## src/rtl/uart_pkg.sv

```systemverilog
// rtl/uart_pkg.sv - shared types, word-length codes and parity helper for the UART receiver
package uart_pkg;

   typedef enum logic [2:0] {
      IDLE     = 3'd0,
      START    = 3'd1,
      DATA     = 3'd2,
      PARITY   = 3'd3,
      STOP     = 3'd4,
      BRK_WAIT = 3'd5
   } rx_state_e;

   localparam logic [1:0] WLS_5 = 2'b00;
   localparam logic [1:0] WLS_6 = 2'b01;
   localparam logic [1:0] WLS_7 = 2'b10;
   localparam logic [1:0] WLS_8 = 2'b11;

   // XOR of the low nbits of data; bits above the word length are ignored.
   function automatic logic parity_of(input logic [7:0] data, input logic [3:0] nbits);
      logic p;
      p = 1'b0;
      for (int i = 0; i < 8; i++) begin
         if (4'(i) < nbits) begin
            p = p ^ data[i];
         end
      end
      return p;
   endfunction

endpackage

```

## src/rtl/uart_rx_frame_sync_ff.sv

```systemverilog
// rtl/uart_rx_frame_sync_ff.sv - multi-stage synchroniser for the asynchronous rx line
module sync_ff #(
   parameter int   STAGES    = 2,
   parameter logic RESET_VAL = 1'b1
) (
   input  logic clk,
   input  logic rst,
   input  logic d,
   output logic q
);

   logic [STAGES-1:0] sync_q;
   logic [STAGES-1:0] sync_d;

   always_comb begin
      sync_d    = sync_q << 1;
      sync_d[0] = d;
   end

   always_ff @(posedge clk) begin
      if (rst) begin
         sync_q <= {STAGES{RESET_VAL}};
      end else begin
         sync_q <= sync_d;
      end
   end

   assign q = sync_q[STAGES-1];

endmodule

```

## src/rtl/uart_rx_frame.sv

```systemverilog
// rtl/uart_rx_frame.sv - oversampled UART frame receiver producing one push per character
module uart_rx_frame
   import uart_pkg::*;
#(
   parameter int OSR         = 16,
   parameter int SYNC_STAGES = 2
) (
   input  logic       clk,
   input  logic       rst,
   input  logic       baud_pulse,
   input  logic       rx,
   input  logic [1:0] wls,
   input  logic       stb,
   input  logic       pen,
   input  logic       eps,
   input  logic       sp,
   output logic       push,
   output logic [7:0] rdata,
   output logic       pe,
   output logic       fe,
   output logic       bi,
   output logic       busy
);

   localparam int TW = $clog2(OSR);

   rx_state_e   state_q, state_d;
   logic [TW-1:0] tcnt_q, tcnt_d;
   logic [2:0]  bidx_q, bidx_d;
   logic [3:0]  nbits_q, nbits_d;
   logic        pen_q, pen_d;
   logic        eps_q, eps_d;
   logic        sp_q, sp_d;
   logic [7:0]  data_q, data_d;
   logic        par_q, par_d;
   logic        push_q, push_d;
   logic [7:0]  rdata_q, rdata_d;
   logic        pe_q, pe_d;
   logic        fe_q, fe_d;
   logic        bi_q, bi_d;
   logic        rxs;
   logic        at_mid;
   logic        at_last;
   logic        par_exp;
   logic        stb_unused;

   // Only the first stop bit is checked, so the stop-bit count never changes receive timing.
   assign stb_unused = stb;

   sync_ff #(
      .STAGES    (SYNC_STAGES),
      .RESET_VAL (1'b1)
   ) u_sync (
      .clk (clk),
      .rst (rst),
      .d   (rx),
      .q   (rxs)
   );

   assign at_mid  = (tcnt_q == TW'(OSR/2 - 1));
   assign at_last = (tcnt_q == TW'(OSR - 1));

   always_comb begin
      if (sp_q) begin
         par_exp = ~eps_q;
      end else if (eps_q) begin
         par_exp = parity_of(data_q, nbits_q);
      end else begin
         par_exp = ~parity_of(data_q, nbits_q);
      end
   end

   always_comb begin
      state_d = state_q;
      tcnt_d  = tcnt_q;
      bidx_d  = bidx_q;
      nbits_d = nbits_q;
      pen_d   = pen_q;
      eps_d   = eps_q;
      sp_d    = sp_q;
      data_d  = data_q;
      par_d   = par_q;
      push_d  = 1'b0;
      rdata_d = rdata_q;
      pe_d    = pe_q;
      fe_d    = fe_q;
      bi_d    = bi_q;
      if (baud_pulse) begin
         tcnt_d = tcnt_q + 1'b1;
         case (state_q)
            IDLE: begin
               tcnt_d = '0;
               if (!rxs) begin
                  state_d = START;
               end
            end
            START: begin
               if (at_mid) begin
                  tcnt_d = '0;
                  if (!rxs) begin
                     // Frame format is frozen here so LCR writes mid-frame take effect next frame.
                     state_d = DATA;
                     bidx_d  = '0;
                     nbits_d = 4'd5 + {2'b00, wls};
                     pen_d   = pen;
                     eps_d   = eps;
                     sp_d    = sp;
                     data_d  = '0;
                     par_d   = 1'b0;
                  end else begin
                     state_d = IDLE;
                  end
               end
            end
            DATA: begin
               if (at_last) begin
                  data_d[bidx_q] = rxs;
                  bidx_d         = bidx_q + 3'd1;
                  if ({1'b0, bidx_q} == nbits_q - 4'd1) begin
                     state_d = pen_q ? PARITY : STOP;
                  end
               end
            end
            PARITY: begin
               if (at_last) begin
                  par_d   = rxs;
                  state_d = STOP;
               end
            end
            STOP: begin
               if (at_last) begin
                  push_d  = 1'b1;
                  rdata_d = data_q;
                  pe_d    = pen_q & (par_q != par_exp);
                  fe_d    = ~rxs;
                  bi_d    = (data_q == 8'h00) & (~pen_q | ~par_q) & ~rxs;
                  tcnt_d  = '0;
                  state_d = rxs ? IDLE : BRK_WAIT;
               end
            end
            BRK_WAIT: begin
               tcnt_d = '0;
               if (rxs) begin
                  state_d = IDLE;
               end
            end
            default: begin
               tcnt_d  = '0;
               state_d = IDLE;
            end
         endcase
      end
   end

   always_ff @(posedge clk) begin
      if (rst) begin
         state_q <= IDLE;
         tcnt_q  <= '0;
         bidx_q  <= '0;
         nbits_q <= '0;
         pen_q   <= 1'b0;
         eps_q   <= 1'b0;
         sp_q    <= 1'b0;
         data_q  <= '0;
         par_q   <= 1'b0;
         push_q  <= 1'b0;
         rdata_q <= '0;
         pe_q    <= 1'b0;
         fe_q    <= 1'b0;
         bi_q    <= 1'b0;
      end else begin
         state_q <= state_d;
         tcnt_q  <= tcnt_d;
         bidx_q  <= bidx_d;
         nbits_q <= nbits_d;
         pen_q   <= pen_d;
         eps_q   <= eps_d;
         sp_q    <= sp_d;
         data_q  <= data_d;
         par_q   <= par_d;
         push_q  <= push_d;
         rdata_q <= rdata_d;
         pe_q    <= pe_d;
         fe_q    <= fe_d;
         bi_q    <= bi_d;
      end
   end

   assign push  = push_q;
   assign rdata = rdata_q;
   assign pe    = pe_q;
   assign fe    = fe_q;
   assign bi    = bi_q;
   assign busy  = (state_q != IDLE);

endmodule

```

## config.mk

```make
export PLATFORM = asap7
export DESIGN_NAME = uart_rx_frame
export DESIGN_NICKNAME = d
export VERILOG_FILES = /design/src/rtl/uart_pkg.sv /design/src/rtl/uart_rx_frame_sync_ff.sv /design/src/rtl/uart_rx_frame.sv
export SDC_FILE = /design/constraint.sdc
export NUM_CORES = 1
export LEC_CHECK = 0
export BUFFER_PORTS_ARGS = -buffer_cell BUFx2_ASAP7_75t_R
export CAP_MARGIN = 30
export CORE_ASPECT_RATIO = 0.8
export CORE_MARGIN = 1
export CORE_UTILIZATION = 39
export CORNER = TC
export CTS_CLUSTER_SIZE = 30
export DETAILED_ROUTE_END_ITERATION = 6
export PLACE_DENSITY = 0.69
export SLEW_MARGIN = 20
export SYNTH_ARGS = -nofsm -noshare
export SYNTH_HDL_FRONTEND = slang
export SYNTH_SLANG_ARGS = --single-unit
```

## constraint.sdc

```tcl
# times in ps, capacitances in fF
create_clock -name clk -period 287 [get_ports clk]
set_input_delay 43.05 -clock clk [delete_from_list [all_inputs] [get_ports clk]]
set_output_delay 43.05 -clock clk [all_outputs]
set_load 1 [all_outputs]
```

**Word-level counts from Yosys, hierarchy flattened**

Index checks and enable logic that the tools add are counted.

- Bits in writable memories: 0
- Word-level logic and storage cells: 161
- Memories: 0
- Bits of input ports: 10
- Latch bits: 0
- Bits in read-only memories: 0
- Register bits: 40

- Divide/modulo/power cells: 0
- Shift-type cells: 0
- Reductions and logical operators: 13
- $mul: 0
- $add $sub $neg: 4
- Equal/unequal tests: 17
- Mux-type cells: 77
- Order comparisons: 10
- Bitwise operators: 25

Operator list:

| kind | count |
|---|---|
| $mux W1 | 52 |
| $mux W3 | 12 |
| $mux W8 | 3 |
| $pmux W3 S6 | 1 |
| $lt A3 B4 Y1 const A | 4 |
| $pmux W8 S2 | 1 |
| $ne A2 B2 Y1 const B | 7 |
| $xor A1 B1 Y1 | 14 |
| $pmux W4 S3 | 1 |
| $reduce_and A5 Y1 | 2 |
| $bwmux W8 | 1 |
| $logic_not A8 Y1 | 1 |
| $lt A1 B4 Y1 const A | 2 |
| $lt A2 B4 Y1 const A | 2 |
| $mux W4 | 2 |
| $reduce_and A8 Y1 | 1 |
| $not A1 Y1 | 7 |
| $eq A3 B2 Y1 const B | 2 |
| $eq A3 B3 Y1 const B | 2 |
| $pmux W3 S2 | 1 |
| $add A3 B2 Y4 const A | 1 |
| $add A4 B1 Y4 const B | 1 |
| $eq A3 B4 Y1 | 1 |
| $eq A4 B3 Y1 const B | 1 |
| 21 further kinds | 24 |

**Logic depth before layout (Yosys ltp)**

Gate-level depths: netlist of run 1.

- Word-level depth: 37
- Depth in mapped cells: 8
- Mapped depth without buffers: 6

**By module**

From an unflattened synthesis of run 1, not the netlist that was laid out.

- Cells, all modules: 291
- Area, all modules: 34.788 um^2

Modules (own cells, without submodules):

| module | area an instance (um^2) | sequential area each (um^2) | instances | cells an instance |
|---|---|---|---|---|
| uart_rx_frame | 33.782 | 11.081 | 1 | 285 |
| sync_ff | 1.006 | 0.583 | 1 | 6 |

**Worst setup path after synthesis of run 1**

Ideal clock, no wire load.

- Path kind: register to register
- Start point: register tcnt_q[3]
- End point: register data_q[1]
- Setup time: 21.5 ps
- Stages on the path, launching flop included: 7
- Data arrival time: 275.6 ps
- Path slack: -10.1 ps
- Path through: DFFHQNx1 OR4x1 OR4x1 AOI22x1 NAND2x2 OR5x1 AOI21x1

- Longest elaborated chain between the ends: 3
- Elaborated cells on any way between the ends: 5

RTL lines:

| item | line | source |
|---|---|---|
| start: declaration | uart_rx_frame.sv:28 | `logic [TW-1:0] tcnt_q, tcnt_d;` |
| start signal: assignment | uart_rx_frame.sv:173 | `tcnt_q <= tcnt_d;` |
| $eq A4 B4 Y1 or $eq A4 B3 Y1 (tied branches) | uart_rx_frame.sv:61, uart_rx_frame.sv:60 |  |
| $ne A2 B2 Y1 (no line) | - |  |
| $reduce_and A5 Y1 (no line) (*) | - |  |
| end signal: assignment | uart_rx_frame.sv:179 | `data_q <= data_d;` |
| end: declaration | uart_rx_frame.sv:34 | `logic [7:0] data_q, data_d;` |

Mark *: on every way between the ends. The rest lies on a longest branch, timed or not.
A chain may end at the register's enable or synchronous reset.

**Worst setup path in the final report of run 1**

- Start point: register nbits_q[1]
- End point: register pe_q (netlist: pe)

- Longest elaborated chain between the ends: 37
- Elaborated cells on any way between the ends: 72

RTL lines:

| item | line | source |
|---|---|---|
| start: declaration | uart_rx_frame.sv:30 | `logic [3:0] nbits_q, nbits_d;` |
| start signal: assignment | uart_rx_frame.sv:175 | `nbits_q <= nbits_d;` |
| $lt A1 B4 Y1 | uart_pkg.sv:23 | `if (4'(i) < nbits) begin` |
| $mux W1 | uart_pkg.sv:23 |  |
| $mux W1 | uart_rx_frame.sv:66 | `end else if (eps_q) begin` |
| $mux W1 | uart_rx_frame.sv:64 | `if (sp_q) begin` |
| $xor A1 B1 Y1 | uart_pkg.sv:24 | `p = p ^ data[i];` |
| $mux W1 | uart_pkg.sv:23 |  |
| $mux W1 | uart_rx_frame.sv:66 |  |
| $mux W1 | uart_rx_frame.sv:64 |  |
| [21 not listed] | - |  |
| $mux W1 | uart_pkg.sv:23 |  |
| $mux W1 | uart_rx_frame.sv:66 |  |
| $mux W1 | uart_rx_frame.sv:64 |  |
| $not A1 Y1 | uart_rx_frame.sv:69 | `par_exp = ~parity_of(data_q, nbits_q);` |
| $mux W1 (*) | uart_rx_frame.sv:66 |  |
| $mux W1 (*) | uart_rx_frame.sv:64 |  |
| $ne A1 B1 Y1 (*) | uart_rx_frame.sv:134 | `pe_d = pen_q & (par_q != par_exp);` |
| $and A1 B1 Y1 (*) | uart_rx_frame.sv:134 |  |
| end signal: assignment | uart_rx_frame.sv:183 | `pe_q <= pe_d;` |
| end: declaration | uart_rx_frame.sv:38 | `logic pe_q, pe_d;` |

Mark *: on every way between the ends. The rest lies on a longest branch, timed or not. The select of a mux whose other input is x is not followed.

==> results.txt, run 1 <==
----------------------------------------------------
[Floorplan]
  Top-level I/O count ... 23
  Die span in x ... 12.58 um
  Area of the core ... between 80 and 90 um^2
  Placement Rows ... 31
  Area enclosed by the die boundary ... roughly 130 um^2
  Starting density of the core ... 0.3965
  Die boundary height ... approximately 10 um

[Global route]
  Via count of the first global-routing pass ... 2431
  Total grt overflow ... 0
  Wire length of the first global-routing pass ... 1.102 mm
  Pin count of the biggest net entering global routing ... 20
  Global routing usage summed across all routing layers ... 0.06254

[Worst setup path]
  Worst EP required ... 337 ps
  CP Cell Sequence ... BUFx6f, OR5x1, NAND3x1, OR4x1, AO211x2, AND3x1, AO221x1
  Type of destination of the critical path ... register
  Worst setup path startpoint ... nbits_q[1]
  Critical Path Sink ... pe
  Slowest CP cell ... DFFHQNx1
  Kind of launch point of the worst setup path ... register
  WS Path Type ... register to register
  Beginning of the worst register-to-register path ... nbits_q[1]
  Cell family with most CP delay ... simple AND/OR/NAND/NOR gates
  Largest stage delay on the critical path ... approximately 76 ps
  Number of buffer and inverter instances along the worst setup path ... 1
  Max FO, Critical Path ... 6
  Arrival time at the worst endpoint ... 333 ps
  Crit path depth ... 7
  Worst Reg2Reg Path Length in Cells ... 7
  Slack of the worst reg-to-reg path ... roughly 3.7 ps
  Worst flop-to-flop path endpoint ... pe

[Logic synthesis]
  Distinct cell type count after synthesis ... 34
  Biggest area consumer among synthesized cells ... DFFHQNx1
  Yosys reg bits ... 40
  Leading cell types by total area after synthesis ... DFFHQNx1, OA211x2, NAND2x1, AO21x1, OR3x1
  Post-synthesis cell area ... around 35 um^2
  Count of synthesis-stage warnings from yosys ... 1
  Mean instance size in the synthesized netlist ... 0.1231 um^2
  Seq/Total Area, Yosys ... 0.3338
  Most common flop cell mapped by yosys ... DFFHQNx1
  Top cell types by occurrence after synthesis ... DFFHQNx1, INVx1, NAND2x1
  Gate Count Post-Synth ... approximately 280
  Syn nets ... between 200 and 300
  Async set-or-reset flop fraction in the synthesized netlist ... 0
  Synth top area share ... 0.3338
  Most frequently used cell type in the post-synthesis netlist ... DFFHQNx1

[STA]
  Final critical-path setup slack ... approximately 3.7 ps
  Worst Skew ... between 5 and 6 ps
  Hold Vio Cnt, Final ... 0
  # setup viols final ... 0
  Final min period ... about 280 ps
  RSZ-0062 raised after global routing ... yes
  Pins over their slew limit ... 0
  Transition time at the pin with the least slew margin ... approximately 94 ps
  Top achievable clock speed ... between 3000 and 4000 MHz
  Rel. slew slack ... 0.7072
  Final worst path period share ... 0.9871

[Pwr]
  Part of the power in the clock network ... 0.370
  Power dissipated by switching net loads ... roughly 0.085 mW
  P_int ... roughly 0.24 mW
  Static power due to leakage ... ~42 nW
  Power share of the combinational group ... 0.113
  Pwr per Cell Area ... slightly below 8000 nW/um^2
  Maximum VDD drop ... ~2800 uV
  Switching part of the total ... 0.2624
  Power share of the sequential group ... 0.517

[Placement]
  Detail Placement HPWL ... just over 500 um
  Count of port buffers added during placement ... 21
  Final RePlAce weighted congestion ... between 0.5 and 0.6
  Pre-CTS setup slack ... 2.002 ps

[Clocking]
  TritonCTS clock tree ... done
  H-tree depth ... 2
  Max Buffers Root-to-Sink ... 2
  Buffer cell driving the clock tree root ... BUFx2
  Clk pin slew, worst setup/hold paths ... about 43 ps
  Clock latency reported for the late side of the worst-skew pair ... ~57 ps
  Num CTS Buffers ... 5
  Number of sinks handled by clock tree synthesis ... 40

[Drt]
  Residual DRC ... 0
  Detailed-route vias per instance ... about 6.8
  Detailed Route WL ... ~670 um
  Total number of vias ... 2648
  M4 wire len ... ~64 um
  Initial DRT Pass Iterations ... 3
  Number of routed nets with antenna violations ... 0
  Per-cell routed wire length ... 1.712 um
  M2 Routed Length ... 286 um
  Detailed Route Iter0 Violations ... 70
  Wire length on M3 ... a little over 300 um

[Layout]
  Inserted Diodes ... 0
  Fraction of layout cells with a size suffix above 1 ... 0.3670
  Fill cells ... roughly 450
  Number of nets in the finished design ... about 340
  Post-layout utilization of the core ... 0.4640
  Synth-to-Final Area Change ... 17.02%

[Run status]
  Status ... completed

[Hold path]
  Hold Crit Class ... input pin to register
  Hold path cells ... 2

[Flow run]
  Max cap viols ... 0

----------------------------------------------------
==> worst reg2reg max path: stages, from the launching register on <==
cell,delay (ps)
DFFHQNx1,76
BUFx6f,30
OR5x1,52
NAND3x1,22
OR4x1,22
AO211x2,29
AND3x1,24
AO221x1,20
==> layout by cell type (no fill, tap or decap), types with 2 or more instances in the layout <==
master / instances
AOI22x1: 2
OR3x1: 19
INVx1: 30
AND2x2: 9
NAND3x1: 3
OR4x1: 11
OAI22x1: 2
NAND2x1: 29
AND3x1: 10
XNOR2x2: 2
OAI21x1: 4
OR2x2: 3
AO221x1: 2
BUFx2: 27
OR5x1: 3
AO211x2: 2
AOI211x1: 2
AND4x1: 5
MAJx2: 2
DFFHQNx1: 39
BUFx3: 31
XOR2x2: 4
AOI21x1: 12
AO21x1: 24
OA211x2: 22
OA21x2: 7
NOR2x1: 7
==> sequential cells by signal, indices dropped and copies added (netlist names) <==
signal and count:
fe 1, sp_q 1, push 1, bidx_q 3, nbits_q 4, u_sync.sync_q 2, rdata 8, eps_q 1
state_q 3, pe 1, bi 1, tcnt_q 4, data_q 8, pen_q 1, par_q 1
==> power groups by stage <==
stage | Combinational [mW] | Clock, mW | Sequential, mW
6_report | 0.0368 | 0.120 | 0.168
4_1_cts | 0.0365 | 0.121 | 0.168
5_1_grt | 0.0388 | 0.125 | 0.168
3_5_place_dp | 0.0364 | 0 | 0.176
2_1_floorplan | 0.0285 | 0 | 0.175
3_3_place_gp | 0.0363 | 0 | 0.176
==> layer usage <==
metal	GRT usage	share of wire	vias up
M6	0	0	0
M2	0.1559	0.43	1408
M1	-	-	1086
M3	0.1156	0.45	135
M5	0.01165	0.017	0
M4	0.02104	0.096	19
M7	0	0	-
==> stage by stage <==
step / TNS, ps / power (mW) / hold slack, ps / cell area, um^2 / std cells
2_1_floorplan: 0 / 0.2037 / 45.68 / 35.01 / 284
3_3_place_gp: 0 / 0.2120 / 46.50 / 39.63 / 378
3_5_place_dp: 0 / 0.2121 / 46.50 / 39.63 / 378
4_1_cts: 0 / 0.3252 / 1.234 / 40.62 / 386
5_1_grt: -5.083 / 0.3314 / 9.675 / 40.90 / 389
6_report: 0 / 0.3250 / 11.37 / 40.90 / 389
==> how the worst min path moves through the flow <==
| stage | from | endpoint | slack (ps) |
|---|---|---|---|
| after floorplan | u_sync.sync_q[0] | u_sync.sync_q[1] | 46 |
| after global placement | u_sync.sync_q[0] | u_sync.sync_q[1] | 47 |
| after detailed placement | u_sync.sync_q[0] | u_sync.sync_q[1] | 47 |
| after CTS | rx | u_sync.sync_q[0] | 1 |
| after global routing | eps | eps_q | 10 |
| final | eps | eps_q | 11 |
==> layout make-up <==
| class | count | area, um^2 | share of cell area |
|---|---|---|---|
| multi-input cells | 194 | 20.59 | 0.5034 |
| flip-flops and latches | 40 | 11.68 | 0.2856 |
| repair buffers | 54 | 4.461 | 0.1091 |
| well taps | 62 | 1.808 | 0.04421 |
| inverters | 31 | 1.371 | 0.03351 |
| clock buffers | 6 | 0.8019 | 0.01961 |
| clock inverters | 2 | 0.1895 | 0.004635 |
==> timing repair <==
action | CTS | global route
endpoints found under the hold margin | 0 | 1
setup buffers | 0 | 2
hold buffers | 0 | 1
setup endpoints to repair | 0 | 6
resized for setup | 0 | 2
==> logic make-up (layout without fill, tap and decap cells) <==
logic type / count (synthesis) / after routing / share of synthesized area
AO/OA/AOI/OAI: 82 / 82 / 0.2708
XOR/XNOR: 6 / 6 / 0.02753
adder cells (fa/ha/maj): 2 / 2 / 0.007509
buffers and inverters: 50 / 93 / 0.07927
flip-flops: 40 / 40 / 0.3338
AND/OR/NAND/NOR: 104 / 104 / 0.2812
No activity file was read; power rests on OpenSTA's default activity.
==> run 2, diff against run 1 <==
Settings changed: CELL_PAD_IN_SITES_DETAIL_PLACEMENT set to 1, CELL_PAD_IN_SITES_GLOBAL_PLACEMENT set to 1, PLACE_DENSITY 0.69 to 0.81.
==> run 2 against run 1 <==
Effect of this change: routed wire length increased by 17%; largest cell class unchanged; count of clock-buffer cells in the layout unchanged; clock skew increased by 1.5 ps; register-to-register slack got worse by 4 ps; non-clock buffer count grew 11; global-route usage is 1.1 points higher; maximum frequency is 1.3% lower; the run now ends with setup timing unresolved.
==> results.txt, run 2 (synthesized netlist as in run 1, its figures left out) <==
----------------------------------------------------
[Placement]
  Total placed instance area ... 40.01 um^2 (+0.96%)
  Final RePlAce weighted congestion ... 0.5497 (+1.4%)
  Pre-CTS setup slack ... -1.606 ps (-3.608 ps)
  Count of port buffers added during placement ... 21 (unchanged)
  Detail Placement HPWL ... 599.6 um (+17%)

[Clocking]
  TritonCTS clock tree ... done
  Clk pin slew, worst setup/hold paths ... 45 ps (+2 ps)
  Clock latency reported for the late side of the worst-skew pair ... 58 ps (about the same)
  Number of sinks handled by clock tree synthesis ... 40 (unchanged)
  Max Buffers Root-to-Sink ... 2 (unchanged)
  Num CTS Buffers ... 5 (unchanged)
  Buffer cell driving the clock tree root ... BUFx2
  H-tree depth ... 2 (unchanged)

[Drt]
  Residual DRC ... 0 (unchanged)
  Per-cell routed wire length ... 1.943 um (+13%)
  Detailed Route Iter0 Violations ... 64 (-8.6%)
  Detailed Route WL ... 777 um (+17%)
  Initial DRT Pass Iterations ... 3 (unchanged)
  M4 wire len ... 57 um (-11%)
  Total number of vias ... 2807 (+6.0%)
  Wire length on M3 ... 387 um (+28%)
  Number of routed nets with antenna violations ... 0 (unchanged)
  Detailed-route vias per instance ... 7.018 (+3.1%)
  M2 Routed Length ... 316 um (+10%)

[Layout]
  Post-layout utilization of the core ... 0.4748 (+0.01075)
  Inserted Diodes ... 0 (unchanged)
  Most common cell after layout, fill and taps aside ... BUFx3
  Fraction of layout cells with a size suffix above 1 ... 0.3876 (+0.02060)
  Number of nets in the finished design ... 347 (+3.3%)
  Synth-to-Final Area Change ... 19.73%
  Most frequent cells in the layout ... BUFx3, DFFHQNx1, INVx1, NAND2x1, BUFx2
  Post-layout instance area ... 41.84 um^2 (+2.3%)

[STA]
  Worst Skew ... 6.807 ps (+1.518 ps)
  Top achievable clock speed ... 3482 MHz (-1.3%)
  Rel. slew slack ... 0.7470 (+0.03981)
  Transition time at the pin with the least slew margin ... 80.97 ps (-12.74 ps)
  RSZ-0062 raised after global routing ... yes
  Final min period ... 287.2 ps (+3.847 ps)
  Final worst path period share ... 1.001 (+0.01340)
  Final critical-path setup slack ... -0.1542 ps (-3.847 ps)
  # setup viols final ... 1 (+1)
  Pins over their slew limit ... 0 (unchanged)
  Worst hold margin ... 12.83 ps (+1.463 ps)
  Hold Vio Cnt, Final ... 0 (unchanged)

[Global route]
  Global routing usage summed across all routing layers ... 0.07361 (+0.01107)
  Total grt overflow ... 0 (unchanged)
  Via count of the first global-routing pass ... 2740 (+13%)
  Pin count of the biggest net entering global routing ... 20 (unchanged)
  Wire length of the first global-routing pass ... 1.289 mm (+17%)

[Hold path]
  Hold Crit Class ... input pin to register
  Worst Hold Endpoint ... eps_q
  Worst Min Path Start ... eps
  Hold path cells ... 2 (unchanged)

[Pwr]
  Maximum VDD drop ... 2654 uV (-3.7%)
  Part of the power in the clock network ... 0.368 (-0.002)
  P_int ... 0.2403 mW (+0.23%)
  Power share of the sequential group ... 0.514 (-0.003)
  Power share of the combinational group ... 0.118 (+0.005)
  Power after layout ... 0.3264 mW (+0.43%)
  Switching part of the total ... 0.2638 (+0.001424)
  Static power due to leakage ... 44.03 nW (+5.1%)
  Power dissipated by switching net loads ... 0.08610 mW (+0.97%)
  Pwr per Cell Area ... 7800 nW/um^2 (-1.8%)

[Floorplan]
  Starting density of the core ... 0.3965 (unchanged)
  Area enclosed by the die boundary ... 131.7 um^2 (unchanged)
  Area of the core ... 88.14 um^2 (unchanged)
  Top-level I/O count ... 23 (unchanged)
  Placement Rows ... 31 (unchanged)
  Die boundary height ... 10.47 um (unchanged)
  Die span in x ... 12.58 um (unchanged)

[Run status]
  Status ... finished with violations
  Violated checks ... setup timing

[Worst setup path]
  Arrival time at the worst endpoint ... 328 ps (-5 ps)
  Kind of launch point of the worst setup path ... register
  Beginning of the worst register-to-register path ... tcnt_q[3]
  Worst flop-to-flop path endpoint ... data_q[1]
  Worst Reg2Reg Path Length in Cells ... 6 (-1)
  Slack of the worst reg-to-reg path ... -0.2 ps (-4 ps)
  Max FO, Critical Path ... 8 (+2)
  Worst EP required ... 328 ps (-9 ps)
  Type of destination of the critical path ... register
  WS Path Type ... register to register

[Flow run]
  Max cap viols ... 0 (unchanged)

----------------------------------------------------
[run 2: cell types whose count changed in the layout (fill, tap and decap cells not counted)]
cell / before / now
INVx2: 1 / 0
BUFx4f: 0 / 1
INVx3: 1 / 2
BUFx6f: 1 / 0
BUFx3: 31 / 42
[run 2: repair_timing]
action / 4_1_cts / 5_1_grt
setup endpoints to repair: 4 / 15
resized for setup: 0 / 4
hold buffers: 0 / 1
endpoints found under the hold margin: 0 / 1
setup buffers: 3 / 5
pin swaps: 3 / 11
[run 2: power groups by stage]
stage | Clock (mW) | Sequential [mW] | Combinational (mW)
2_1_floorplan | 0 | 0.175 | 0.0285
5_1_grt | 0.126 | 0.168 | 0.0404
3_3_place_gp | 0 | 0.175 | 0.0374
6_report | 0.120 | 0.168 | 0.0384
4_1_cts | 0.121 | 0.168 | 0.0381
3_5_place_dp | 0 | 0.176 | 0.0379
[run 2: layer usage]
metal | track usage | up-vias | part of all wire
M2 | 0.1725 | 1543 | 0.41
M6 | 0 | 0 | 0
M4 | 0.01660 | 22 | 0.073
M3 | 0.1507 | 134 | 0.50
M1 | - | 1108 | -
M7 | 0 | - | 0
M5 | 0.01574 | 0 | 0.021
[run 2: worst max-delay path, cell delays in order, from the launching register on]
cell and delay [ps]:
DFFHQNx1 71, OR4x1 44, OR4x1 41, AOI22x1 26, NAND2x2 23, OR5x1 50
AOI21x1 14
[run 2: final cells by class]
class                      instances  area [um^2]
clock buffer                       6       0.8019
clock inverter                     2       0.1895
fill                             607        46.29
inverter                          31        1.385
multi-input combinational        194        20.59
sequential                        40        11.68
tap                               62        1.808
timing repair buffer              65        5.395
[run 2: worst max-delay path by stage]
| stage | startpoint | endpoint | slack [ps] | depth (start not counted) |
|---|---|---|---|---|
| finish | tcnt_q[3] | data_q[1] | -0.2 | 6 |
| global placement | nbits_q[1] | pe | 0.3 | 7 |
| CTS | nbits_q[1] | pe | 0.08 | 7 |
| floorplan | tcnt_q[3] | data_q[1] | 0.09 | 6 |
| detailed placement | nbits_q[1] | pe | -2 | 7 |
| global route | tcnt_q[3] | data_q[1] | -8 | 6 |
[run 2: through the flow]
stage                     cells  TNS, ps
after global routing        400   -21.76
after detailed placement    383   -1.606
final                       400  -0.1542
after floorplan             284        0
after CTS                   394        0
after global placement      383        0
==> run 3, diff against run 2 <==
Settings changed: TNS_END_PERCENT set to 10.
==> run 3 against run 2 <==
Effect of this change: the flow now finishes without violations; worst hold slack lost 2.4 ps; first-iteration DRC count shrank 23%; register-to-register slack gained 5 ps; worst setup slack gained 5.0 ps; critical path type unchanged; critical endpoint is now pe; largest power group unchanged.
==> results.txt, run 3 (synthesized netlist as in run 1, its figures left out) <==
----------------------------------------------------
[Hold path]
  Hold Crit Class ... input pin to register
  Hold path cells ... 2 (unchanged)

[Drt]
  Per-cell routed wire length ... 1.903 um (-2.0%)
  Initial DRT Pass Iterations ... 4 (+1)
  M4 wire len ... 46 um (-19%)
  Detailed Route Iter0 Violations ... 49 (-23%)
  Detailed-route vias per instance ... 6.923 (-1.3%)
  M2 Routed Length ... 327 um (+3.5%)
  Wire length on M3 ... 354 um (-8.5%)
  Number of routed nets with antenna violations ... 0 (unchanged)
  Residual DRC ... 0 (unchanged)
  Total number of vias ... 2707 (-3.6%)
  Detailed Route WL ... 744 um (-4.2%)

[Worst setup path]
  Worst flop-to-flop path endpoint ... pe
  Cell family with most CP delay ... simple AND/OR/NAND/NOR gates
  Worst EP required ... 337 ps (+9 ps)
  WS Path Type ... register to register
  CP Cell Sequence ... BUFx6f, OR5x1, NAND3x1, OR4x1, AO211x2, AND3x1, AO221x1
  Arrival time at the worst endpoint ... 332 ps (+4 ps)
  Kind of launch point of the worst setup path ... register
  Beginning of the worst register-to-register path ... nbits_q[1]
  Critical Path Sink ... pe
  Largest stage delay on the critical path ... 77 ps (+6 ps)
  Slowest CP cell ... DFFHQNx1
  Worst setup path startpoint ... nbits_q[1]
  Worst Reg2Reg Path Length in Cells ... 7 (+1)
  Type of destination of the critical path ... register
  Number of buffer and inverter instances along the worst setup path ... 1 (+1)
  Slack of the worst reg-to-reg path ... 5 ps (+5 ps)
  Crit path depth ... 7 (+1)
  Max FO, Critical Path ... 6 (-2)

[Placement]
  Total placed instance area ... 39.80 um^2 (-0.51%)
  Detail Placement HPWL ... 572.3 um (-4.6%)
  Count of port buffers added during placement ... 21 (unchanged)
  Final RePlAce weighted congestion ... 0.5275 (-4.0%)

[Floorplan]
  Die boundary height ... 10.47 um (unchanged)
  Starting density of the core ... 0.3965 (unchanged)
  Top-level I/O count ... 23 (unchanged)
  Die span in x ... 12.58 um (unchanged)
  Area enclosed by the die boundary ... 131.7 um^2 (unchanged)
  Area of the core ... 88.14 um^2 (unchanged)
  Placement Rows ... 31 (unchanged)

[Pwr]
  Part of the power in the clock network ... 0.369 (about the same)
  Power share of the combinational group ... 0.115 (-0.003)
  Static power due to leakage ... 42.50 nW (-3.5%)
  Maximum VDD drop ... 3008 uV (+13%)
  Power after layout ... 0.3252 mW (-0.38%)
  Switching part of the total ... 0.2625 (-0.001262)
  Power share of the sequential group ... 0.517 (+0.003)
  Pwr per Cell Area ... 7905 nW/um^2 (+1.3%)
  P_int ... 0.2397 mW (-0.21%)
  Power dissipated by switching net loads ... 0.08536 mW (-0.86%)

[Clocking]
  H-tree depth ... 2 (unchanged)
  Number of sinks handled by clock tree synthesis ... 40 (unchanged)
  Buffer cell driving the clock tree root ... BUFx2
  TritonCTS clock tree ... done
  Num CTS Buffers ... 5 (unchanged)
  Clock latency reported for the late side of the worst-skew pair ... 57 ps (about the same)
  Clk pin slew, worst setup/hold paths ... 45 ps (about the same)
  Max Buffers Root-to-Sink ... 2 (unchanged)

[STA]
  Top achievable clock speed ... 3545 MHz (+1.8%)
  Rel. slew slack ... 0.6934 (-0.05360)
  RSZ-0062 raised after global routing ... yes
  Worst Skew ... 6.930 ps (+0.1230 ps)
  # setup viols final ... 0 (-1)
  Transition time at the pin with the least slew margin ... 98.12 ps (+17.15 ps)
  Hold Vio Cnt, Final ... 0 (unchanged)
  Pins over their slew limit ... 0 (unchanged)
  Final min period ... 282.1 ps (-5.046 ps)
  Final worst path period share ... 0.9830 (-0.01758)

[Layout]
  Number of nets in the finished design ... 338 (-2.6%)
  Inserted Diodes ... 0 (unchanged)
  Most frequent cells in the layout ... DFFHQNx1, BUFx3, INVx1, NAND2x1, BUFx2
  Post-layout instance area ... 41.13 um^2 (-1.7%)
  Synth-to-Final Area Change ... 17.69%
  Fill cells ... 600 (-1.2%)
  Most common cell after layout, fill and taps aside ... DFFHQNx1
  Fraction of layout cells with a size suffix above 1 ... 0.3708 (-0.01675)

[Flow run]
  Max cap viols ... 0 (unchanged)

[Global route]
  Pin count of the biggest net entering global routing ... 20 (unchanged)
  Wire length of the first global-routing pass ... 1.223 mm (-5.1%)
  Total grt overflow ... 0 (unchanged)
  Via count of the first global-routing pass ... 2619 (-4.4%)
  Global routing usage summed across all routing layers ... 0.06967 (-0.003943)

[Run status]
  Status ... completed

----------------------------------------------------
==> run 3: timing repair <==
item | CTS | global route
pin swaps | 0 | 4
gates resized for setup | 1 | 2
endpoints found under the hold margin | 0 | 1
setup endpoints to repair | 2 | 7
hold buffers | 0 | 1
setup buffers | 1 | 1
==> run 3: how the worst min path moves through the flow <==
stage	from	end	slack, ps
2_1_floorplan	u_sync.sync_q[0]	u_sync.sync_q[1]	46
6_report	eps	eps_q	10
3_3_place_gp	u_sync.sync_q[0]	u_sync.sync_q[1]	47
3_5_place_dp	u_sync.sync_q[0]	u_sync.sync_q[1]	47
5_1_grt	eps	eps_q	7
4_1_cts	rx	u_sync.sync_q[0]	1
==> run 3: per-stage QoR <==
stage            util  instances  setup slack [ps]  hold WS [ps]  TNS [ps]
2_1_floorplan       -        284           -0.3634         45.68   -0.6918
3_3_place_gp   0.4516        380             4.560         46.91         0
3_5_place_dp   0.4516        380             1.878         46.66         0
4_1_cts        0.4645        389            0.4459         1.180         0
5_1_grt        0.4667        391            -3.540         7.345    -6.110
6_report       0.4667        391             4.892         10.38         0
==> run 3: cell type report <==
class	instances	area (um^2)	share of cell area
well taps	62	1.808	0.04396
inverters	31	1.371	0.03332
flip-flops and latches	40	11.68	0.2839
clock inverters	2	0.1895	0.004608
multi-input cells	194	20.59	0.5005
repair buffers	56	4.695	0.1141
clock buffers	6	0.8019	0.01950
==> run 3: per-layer routing <==
metal | vias up | global-route usage | part of all wire
M1 | 1090 | - | -
M2 | 1504 | 0.1681 | 0.44
M3 | 99 | 0.1388 | 0.48
M4 | 14 | 0.01600 | 0.062
M5 | 0 | 0.01385 | 0.020
M6 | 0 | 0 | 0
M7 | - | 0 | 0
==> run 3: power groups by stage <==
stage | clock network [mW] | registers (mW) | logic (mW)
final | 0.120 | 0.168 | 0.0373
after floorplan | 0 | 0.175 | 0.0281
after global routing | 0.125 | 0.168 | 0.0389
after global placement | 0 | 0.176 | 0.0359
after CTS | 0.120 | 0.168 | 0.0370
after detailed placement | 0 | 0.176 | 0.0363
